$ cat src/rtl/mem_ctrl_pkg.sv
// Shared types and defaults for the memory access controller.
// The access FSM encoding and the requester one-hot helper live here.
package mem_ctrl_pkg;

    localparam int unsigned DEF_ADDR_W = 8;
    localparam int unsigned DEF_DATA_W = 8;
    localparam int unsigned DEF_HOLD   = 4;

    typedef enum logic [1:0] {
        IDLE   = 2'd0,
        ACCESS = 2'd1,
        DONE   = 2'd2
    } state_t;

    function automatic logic [1:0] grant_onehot(input logic idx);
        return idx ? 2'b10 : 2'b01;
    endfunction

endpackage

$ cat src/rtl/mem_rr_pick.sv
// Two-way round-robin picker: the requester that did not win last time has priority.
// Purely combinational; the last_grant pointer is owned by the parent.
module mem_rr_pick (
    input  logic [1:0] req_valid,
    input  logic       last_grant,
    output logic       grant,
    output logic       grant_valid
);

    always_comb begin
        grant = ~last_grant;
        if (req_valid[~last_grant]) begin
            grant = ~last_grant;
        end else if (req_valid[last_grant]) begin
            grant = last_grant;
        end
        grant_valid = |req_valid;
    end

endmodule

$ cat src/rtl/mem_access_arbiter.sv
// Shares one memory between two valid/ready requesters, holding mem_start for HOLD
// clocks with write/addr/data registered, then returning a one-cycle response.
module mem_access_arbiter
    import mem_ctrl_pkg::*;
#(
    parameter int unsigned ADDR_W = DEF_ADDR_W,
    parameter int unsigned DATA_W = DEF_DATA_W,
    parameter int unsigned HOLD   = DEF_HOLD
) (
    input  logic                  clk,
    input  logic                  rst,
    input  logic [1:0]            req_valid,
    output logic [1:0]            req_ready,
    input  logic [1:0]            req_write,
    input  logic [2*ADDR_W-1:0]   req_addr,
    input  logic [2*DATA_W-1:0]   req_wdata,
    output logic [1:0]            resp_valid,
    output logic [DATA_W-1:0]     resp_rdata,
    output logic                  mem_start,
    output logic                  mem_write,
    output logic [ADDR_W-1:0]     mem_addr,
    output logic [DATA_W-1:0]     mem_wdata,
    input  logic [DATA_W-1:0]     mem_rdata
);

    localparam int unsigned CNT_W = $clog2(HOLD + 1);
    localparam logic [CNT_W-1:0] CNT_LAST = CNT_W'(HOLD - 1);

    state_t state_q, state_d;
    logic [CNT_W-1:0] cnt_q, cnt_d;
    logic last_grant_q;
    logic owner_q;
    logic grant;
    logic grant_valid;
    logic accept;
    logic access_last;

    logic              win_write;
    logic [ADDR_W-1:0] win_addr;
    logic [DATA_W-1:0] win_wdata;

    mem_rr_pick u_pick (
        .req_valid   (req_valid),
        .last_grant  (last_grant_q),
        .grant       (grant),
        .grant_valid (grant_valid)
    );

    // Ready only in IDLE and only towards the picked (hence valid) requester.
    always_comb begin
        req_ready = 2'b00;
        if (state_q == IDLE && grant_valid) begin
            req_ready = grant_onehot(grant);
        end
    end

    assign accept      = |(req_valid & req_ready);
    assign access_last = (state_q == ACCESS) && (cnt_q == CNT_LAST);

    assign win_write = grant ? req_write[1] : req_write[0];
    assign win_addr  = grant ? req_addr[2*ADDR_W-1:ADDR_W] : req_addr[ADDR_W-1:0];
    assign win_wdata = grant ? req_wdata[2*DATA_W-1:DATA_W] : req_wdata[DATA_W-1:0];

    always_comb begin
        state_d = state_q;
        cnt_d   = cnt_q;
        case (state_q)
            IDLE: begin
                if (accept) begin
                    state_d = ACCESS;
                    cnt_d   = '0;
                end
            end
            ACCESS: begin
                if (access_last) begin
                    state_d = DONE;
                end else begin
                    cnt_d = cnt_q + 1'b1;
                end
            end
            DONE: begin
                state_d = IDLE;
            end
            default: begin
                state_d = IDLE;
            end
        endcase
    end

    always_ff @(posedge clk) begin
        if (rst) begin
            state_q      <= IDLE;
            cnt_q        <= '0;
            last_grant_q <= 1'b1;
            owner_q      <= 1'b0;
        end else begin
            state_q <= state_d;
            cnt_q   <= cnt_d;
            if (accept) begin
                last_grant_q <= grant;
                owner_q      <= grant;
            end
        end
    end

    // Strobe and fields launch on the same edge and are frozen until the next accept.
    always_ff @(posedge clk) begin
        if (rst) begin
            mem_start <= 1'b0;
            mem_write <= 1'b0;
            mem_addr  <= '0;
            mem_wdata <= '0;
        end else if (accept) begin
            mem_start <= 1'b1;
            mem_write <= win_write;
            mem_addr  <= win_addr;
            mem_wdata <= win_wdata;
        end else if (access_last) begin
            mem_start <= 1'b0;
        end
    end

    always_ff @(posedge clk) begin
        if (rst) begin
            resp_valid <= 2'b00;
            resp_rdata <= '0;
        end else if (access_last) begin
            resp_valid <= grant_onehot(owner_q);
            resp_rdata <= mem_write ? '0 : mem_rdata;
        end else begin
            resp_valid <= 2'b00;
            resp_rdata <= '0;
        end
    end

endmodule

$ cat config.mk
export PLATFORM = ihp-sg13g2
export DESIGN_NAME = mem_access_arbiter
export DESIGN_NICKNAME = d
export VERILOG_FILES = /design/src/rtl/mem_ctrl_pkg.sv /design/src/rtl/mem_rr_pick.sv /design/src/rtl/mem_access_arbiter.sv
export SDC_FILE = /design/constraint.sdc
export NUM_CORES = 1
export LEC_CHECK = 0
export ABC_CLOCK_PERIOD_IN_PS = 1000
export BUFFER_PORTS_ARGS = -buffer_cell sg13g2_buf_2
export CORE_UTILIZATION = 47
export DETAILED_ROUTE_END_ITERATION = 6
export PLACE_DENSITY = 0.82
export SYNTH_ARGS = -nofsm -noshare
export SYNTH_HDL_FRONTEND = slang
export SYNTH_SLANG_ARGS = --single-unit
$ cat constraint.sdc
create_clock -name clk -period 1 [get_ports clk]
set_input_delay 0.3 -clock clk [delete_from_list [all_inputs] [get_ports clk]]
set_output_delay 0.3 -clock clk [all_outputs]
set_load 0.02 [all_outputs]
-- Word-level counts from Yosys, hierarchy flattened
Cells that the tools add are included.
- add/sub/neg operators: 1
- magnitude comparators: 2
- eq/ne operators: 5
- muxes and demuxes: 20
- bitwise gates (word level): 3
- reductions and logical operators: 11
- operators by type and width (kind ; count):
    $mux W8 ; 2
    $mux W2 ; 5
    $mux W1 ; 9
    $mux W3 ; 2
    $ne A2 B2 Y1 const B ; 3
    $pmux W3 S2 ; 1
    $reduce_or A2 Y1 ; 3
    $lt A1 B2 Y1 const B ; 2
    $pmux W2 S2 ; 1
    $reduce_bool A2 Y1 ; 2
    $add A3 B1 Y3 const B ; 1
    $eq A3 B2 Y1 const B ; 1
    $reduce_and A3 Y1 ; 1
    $reduce_or A3 Y1 ; 1
    $and A2 B2 Y2 ; 1
    $eq A2 B1 Y1 const B ; 1
    $logic_and A1 B1 Y1 ; 2
    $logic_not A2 Y1 ; 1
    $not A1 Y1 ; 2
    $reduce_and A2 Y1 ; 1
- flip-flop bits (word level): 35
- output and inout bits: 30

-- Logic depth before layout (Yosys ltp)
Gate-level depths: netlist of the first run.
- depth in word-level cells: 10
- depth in mapped cells: 6
- depth with buffers taken out: 4

-- By module
Synthesis of the first run repeated with hierarchy kept, for this count alone.
- cells, all modules: 190
- area, all modules: 3289.5 um^2
- by module, submodules not included (module ; times used ; cells an instance ; area each (um^2)):
    mem_access_arbiter ; 1 ; 186 ; 3253.2
    mem_rr_pick ; 1 ; 4 ; 36.3

-- Worst setup path after synthesis of the first run
OpenSTA, ideal clock, no wires.
- path type: input to register
- from: input port rst
- to: register resp_rdata[0]
- arrival: 834 ps
- required time: 884 ps
- setup slack: 50 ps
- cell stages on the path: 4
- cells stage by stage: buf_2 nor4_2 nor2b_2 and2_1
- word-level cells in the longest chain between the ends: 1
- RTL lines (item ; RTL line ; text):
    from (decl) ; mem_access_arbiter.sv:11 ; input logic rst,
    $reduce_or A3 Y1 (no line) ; - ;
    to (signal assigned) ; mem_access_arbiter.sv:129 ; resp_rdata <= mem_write ? '0 : mem_rdata;
    to (decl) ; mem_access_arbiter.sv:18 ; output logic [DATA_W-1:0] resp_rdata,
No other way between the ends.
A chain may end at the register's enable or synchronous reset.

-- Worst setup path in the final report of the first run
- from: register state_q[0]
- to: output port req_ready[0]
- word-level cells in the longest chain between the ends: 3
- RTL lines (item ; RTL line ; text):
    from (decl) ; mem_access_arbiter.sv:29 ; state_t state_q, state_d;
    from (signal assigned) ; mem_access_arbiter.sv:97 ; state_q <= state_d;
    $logic_not A2 Y1 ; mem_access_arbiter.sv:52 ; if (state_q == IDLE && grant_valid) begin
    $logic_and A1 B1 Y1 ; mem_access_arbiter.sv:52 ;
    $mux W2 ; mem_access_arbiter.sv:52 ;
    to (decl) ; mem_access_arbiter.sv:13 ; output logic [1:0] req_ready,
No other way between the ends.

==> flow_summary.yaml, run 1 <==
global_route:
  track_usage_pct: 7.21
  grt_start_max_net_pins: 9
  grt_antenna_before_repair: 0
  grt_pass1_wl_microns: 9540
  grt_pass1_vias: 1469
  grt_overflow: 0
synth:
  synth_cell_types: 23
  ys_warn_count: 1
  syn_area_per_cell_sq_um: 19.5
  synthesis.area_sq_mm: 0.00269
  synth_compound_area_share_pct: 16.4
  synth_top_area_cell: "dfrbpq_1"
  synthMuxAreaShare_pct: 0
  syn_inst: 138
  synth_area_leaders: "dfrbpq_1, a21oi_1, a22oi_1, nand2_1, and2_1"
  yosys.area_share.simple_pct: 14.8
  synth_comb_area_leader: "compound AO/OA/AOI/OAI gates"
  ys_seq_area_share_pct: 63.9
  synth_top_area_share_pct: 63.9
  synth_xor_area_share_pct: 0.541
  ys_seq_elements: 35
timing:
  setup_violations: 2
  fin_ws_ns: -0.0447
  finalCritPeriodShare_pct: 104
  drv_fanout: 0
  layout_min_cycle_time_ns: 1.04
  fmax_mhz: 957
  max_slew_margin_pct: 92.3
  finalClockSkew_ns: 0.00306
  maxSlewViolCount: 0
  worst_slew_pin_slew_ns: 0.194
  rsz0062_at_grt: "true"
  timing_hold_violations_final: 0
setup_path:
  worstSetupStartpoint: "state_q[0]"
  cp.arrival_ns: 0.74
  startpoint_type: "flip-flop"
  cp-endpoint: "req_ready[0]"
  end_kind: "output port"
  critical_path.max_stage_delay_ns: 0.19
  rr_endpoint: "mem_wdata[5]"
  ff2ff_path_depth: 6
  critPathKind: "reg -> out"
  crit_chain: "nor2_2, and3_2, buf_8"
  crit_path_max_fanout: 3
  slowest_stage: "dfrbpq_2"
  worstReg2RegStart: "state_q[0]"
  cp_data_required_time_ns: 0.70
  reg2reg_setup_slack_ns: 0.03
pwr:
  switching_share_pct: 17.5
  intPower_w: 0.00251
  powerDensity_mw_per_mm2: 767
  switchingPower_w: 0.000531
  power_frac_clock_pct: 21.5
  p_comb_share_pct: 12.4
  peakVddDrop_mv: 5.60
  p_leak_nw: 118
  seqPwrFrac_pct: 66.1
detailed_routing:
  via_per_inst: 5.00
  drt_iter0_drc: 81
  firstDrtPassIters: 4
  routed_wirelength_microns: 6290
  drc_errors: 0
  wire_per_inst_microns: 22.9
  drtAntennaViolNets: 0
  vias: 1371
placement:
  hpwlAfterDp_microns: 5170
  dp.cells: 254
  io_buffers: 75
  gp_congestion: 0.583
cts:
  clockBufferDepth: 2
  h-tree-depth: 3
  clockRootBuffer: "buf_4"
  cts.sinks: 35
  tritoncts: "done"
  cts_buffers: 9
  clk_latency_ns: 0.21
  hold_buffers: 0
  clkTransAtPathRegs_ns: 0.04
outcome:
  status: "finished, violations left"
  violations: "setup timing"
floorplanning:
  core_sq_mm: 0.00538
  dieHeight_microns: 111
  num_rows: 19
  start_util_pct: 49.9
  die_area_sq_mm: 0.0122
  ioPinCount: 76
  taps: 0
  die_w_microns: 111
min_path:
  hp-class: "in -> reg"
  min_path_cells: 2
cells_and_area:
  layout.cells.non_filler: 274
  drive_gt1_share_pct: 38.7
  n_antenna_cell: 0
  finalCoreUtilization_pct: 73.7
  area_growth_pct: 47.6
  finalNetCount: 317
flow_run:
  drv_cap: 0
## synth_stat cells, drive strengths merged
cell type / instances
nand2b: 3
buf: 10
inv: 2
nor4: 1
and4: 1
and2: 9
nor2: 3
a22oi: 18
a21oi: 23
and3: 2
nor2b: 3
nand3: 1
tiehi: 1
o21ai: 4
nand2: 20
xor2: 1
dfrbpq: 35
or2: 1
## metrics by stage
stage          total power (W)  setup TNS [ns]  worst slack [ns]  cell area [sq um]  hold WS (ns)
6_report               0.00304         -0.0858           -0.0447               3960         0.237
5_1_grt                0.00315          -0.726           -0.0881               3960         0.224
4_1_cts                0.00303         -0.0979           -0.0492               3890         0.224
3_5_place_dp           0.00235          -0.437           -0.0505               3660         0.258
2_1_floorplan          0.00220               0            0.0495               2930         0.238
3_3_place_gp           0.00234          -0.127           -0.0197               3660         0.256
## what timing repair did
action	in CTS	in global routing
endpoints found under the setup margin	6	27
setup buffers	5	2
resized for setup	7	12
pin swaps	4	9
## state kept, by name, indices dropped and copies added, names as in the netlist, 2 cells and up
name and cells:
cnt_q 3, mem_addr 8, mem_wdata 8, resp_rdata 8
resp_valid 2, state_q 2
## logic make-up after synthesis
| kind of cell | Yosys count |
|---|---|
| xor+xnor | 1 |
| other cells | 1 |
| buf+inv | 12 |
| flops | 35 |
| simple gates | 44 |
| compound gates | 45 |
## final cells by class
class | instances | area [sq um]
Fill cell | 234 | 1410
Timing Repair Buffer | 98 | 967
Clock buffer | 9 | 131
Sequential cell | 35 | 1720
Inverter | 2 | 10.9
Tie cell | 35 | 254
Multi-Input combinational cell | 90 | 856
Clock inverter | 5 | 27.2
## worst min path at each step
stage / startpoint / to / slack [ns]
after floorplan: owner_q / resp_valid[0] / 0.24
after global placement: owner_q / resp_valid[0] / 0.26
after detailed placement: owner_q / resp_valid[0] / 0.26
after CTS: mem_rdata[7] / resp_rdata[7] / 0.22
after global routing: mem_rdata[7] / resp_rdata[7] / 0.22
final: mem_rdata[7] / resp_rdata[7] / 0.24
## critical path: cells and delay by family (launching register included)
| family | cells | cell delay [ns] |
|---|---|---|
| buf+inv | 1 | 0.09 |
| simple gates | 2 | 0.25 |
| flops | 1 | 0.19 |
## power groups by stage
stage	Combinational [W]	Clock (W)	Sequential (W)
5_1_grt	0.000410	0.000724	0.00201
2_1_floorplan	0.000140	0	0.00206
4_1_cts	0.000347	0.000672	0.00201
3_3_place_gp	0.000316	0	0.00203
3_5_place_dp	0.000326	0	0.00203
6_report	0.000377	0.000654	0.00201
## metal layers
metal | wire (microns) | global-route usage, % | vias to the layer above
Metal1 | - | - | 743
Metal4 | 251 | 0.788 | 0
Metal3 | 2220 | 9.71 | 31
Metal5 | 0 | 0 | -
Metal2 | 3810 | 19.8 | 597
## cells in the final DEF (no fill, tap or decap), types with 2 or more instances in the layout
master    instances
dfrbpq_2          2
o21ai_1           4
nand2_1          19
a21oi_1          23
tiehi            35
buf_8             6
and2_1            9
nor2_1            2
dfrbpq_1         33
buf_2            79
nor2b_1           2
buf_1            11
and3_2            2
a22oi_1          18
buf_4            11
nand2b_1          2
inv_1             7
Note: power is estimated with default switching activity, not from simulation.
==> inputs of run 2 (changes only) <==
Settings changed: CORE_UTILIZATION 47 to 40, PLACE_DENSITY 0.82 to 0.71.
==> run 2 against run 1 <==
  * The run still ends with setup timing unresolved
  * Sequential power hardly changed
  * Via count down 1.0%
  * Critical path depth unchanged
  * Die area up 12%
  * Maximum frequency decreased by 0.99%
  * First-iteration DRC count fell by 25%
  * Utilization fell by 13 points
  * Sequential share of layout area increased by 0.52 points
  * Hold slack worse by 0.017 ns
  * Cell count grew 1.1%
  * Sequential cell count is the same
  * Clock power is 4.0% higher
  * Highest routed layer is now Metal5
==> flow_summary.yaml, run 2 (synthesis results as in run 1) <==
cells_and_area:
  layout_commonest_cell: "buf_2"
  drive_gt1_share_pct: 37.2
  final_cell_mix: "buf_2, tiehi, dfrbpq_1"
  largest_registers: "mem_addr: 8 flops, mem_wdata: 8 flops, resp_rdata: 8 flops"
  finalNetCount: 320
  area_growth_pct: 45.9
  n_antenna_cell: 0
  layout.cells.non_filler: 277
floorplanning:
  core_sq_mm: 0.00648
  taps: 0
  dieHeight_microns: 117
  die_area_sq_mm: 0.0137
  ioPinCount: 76
  die_w_microns: 117
  num_rows: 21
  start_util_pct: 41.5
detailed_routing:
  wire_per_inst_microns: 22.4
  routed_wirelength_microns: 6210
  drt_iter0_drc: 61
  firstDrtPassIters: 4
  via_per_inst: 4.90
  drc_errors: 0
  drtAntennaViolNets: 0
  vias: 1357
placement:
  hpwlAfterDp_microns: 4940
  io_buffers: 75
  dp.cells: 260
  gp_congestion: 0.555
outcome:
  status: "finished, violations left"
  violations: "setup timing"
setup_path:
  cp.arrival_ns: 0.76
  startpoint_type: "flip-flop"
  end_kind: "output port"
  critical_path.max_stage_delay_ns: 0.20
  cp_data_required_time_ns: 0.70
  crit_path_max_fanout: 3
  path_delay_family: "simple AND/OR/NAND/NOR gates"
  critPathKind: "reg -> out"
  crit_buf_inv: 1
  crit_chain: "nand2b_1, and3_2, buf_8"
  slowest_stage: "dfrbpq_1"
timing:
  fmax_mhz: 948
  worst_slew_pin_slew_ns: 0.192
  fin_ws_ns: -0.0551
  timing_hold_violations_final: 0
  max_slew_margin_pct: 92.3
  finalCritPeriodShare_pct: 106
  setup_violations: 2
  finalClockSkew_ns: 0.00256
  drv_fanout: 0
  rsz0062_at_grt: "true"
  maxSlewViolCount: 0
  final.setup.tns_ns: -0.106
  layout_min_cycle_time_ns: 1.06
global_route:
  track_usage_pct: 6.55
  grt_overflow: 0
  grt_antenna_before_repair: 0
  grt_pass1_wl_microns: 9530
  grt_pass1_vias: 1485
  grt_start_max_net_pins: 9
cts:
  clk_latency_ns: 0.22
  cts_buffers: 9
  clkTransAtPathRegs_ns: 0.04
  h-tree-depth: 3
  clockBufferDepth: 2
  tritoncts: "done"
  clockRootBuffer: "buf_4"
  cts.sinks: 35
min_path:
  hp-class: "in -> reg"
pwr:
  powerDensity_mw_per_mm2: 774
  peakVddDrop_mv: 5.31
  p_leak_nw: 177
flow_run:
  drv_cap: 0
run 2: cell count changes in the layout (fill, tap and decap cells not counted), sizes merged:
cell | previous run | this run
buf | 107 | 110
run 2: timing repair:
action,in CTS,in global routing
gates resized for setup,11,2
hold buffers,0,0
setup buffers,3,1
setup endpoints to repair,11,30
cloned,0,0
pin swaps,4,7
run 2: layout make-up:
class / count / area (sq um)
inverter: 2 / 10.9
fill: 372 / 2560
clock inverter: 5 / 27.2
sequential: 35 / 1720
clock buffer: 9 / 131
tie: 35 / 254
timing repair buffer: 101 / 920
multi-input combinational: 90 / 856
run 2: path summary, 6_finish.rpt:
kind,from,endpoint,slack [ns],depth (start not counted)
setup / recovery,last_grant_q,req_ready[0],-0.06,3
setup reg to reg,last_grant_q,mem_addr[4],0.01,6
hold reg to reg,owner_q,resp_valid[0],0.27,1
hold / removal,mem_rdata[5],resp_rdata[5],0.22,2
run 2: routing by layer:
layer	wire (microns)	GRT usage [%]	vias up
Metal1	-	-	749
Metal2	3730	18.0	585
Metal3	2350	9.35	21
Metal4	110	0	2
Metal5	19	0	-
run 2: worst reg2reg max path: stages, from the launching register on:
cell and delay, ns:
dfrbpq_1 0.20, nand2b_1 0.08, and3_2 0.17, buf_1 0.14
buf_2 0.14, nand2_1 0.07, a21oi_1 0.08
run 2: metrics by stage:
step	util, %	setup slack [ns]	hold WS, ns	cell area [sq um]	power [W]
floorplan	-	0.0495	0.238	2930	0.00220
global placement	56.9	-0.0487	0.253	3690	0.00234
detailed placement	56.9	-0.0719	0.257	3690	0.00235
CTS	60.4	-0.0738	0.210	3910	0.00305
global route	60.5	-0.129	0.198	3920	0.00315
finish	60.5	-0.0551	0.221	3920	0.00303
run 2: power by group:
| part | internal, W | switching [W] |
|---|---|---|
| combinational | 0.000159 | 0.000185 |
| sequential | 0.00198 | 0.0000267 |
| clock | 0.000344 | 0.000335 |
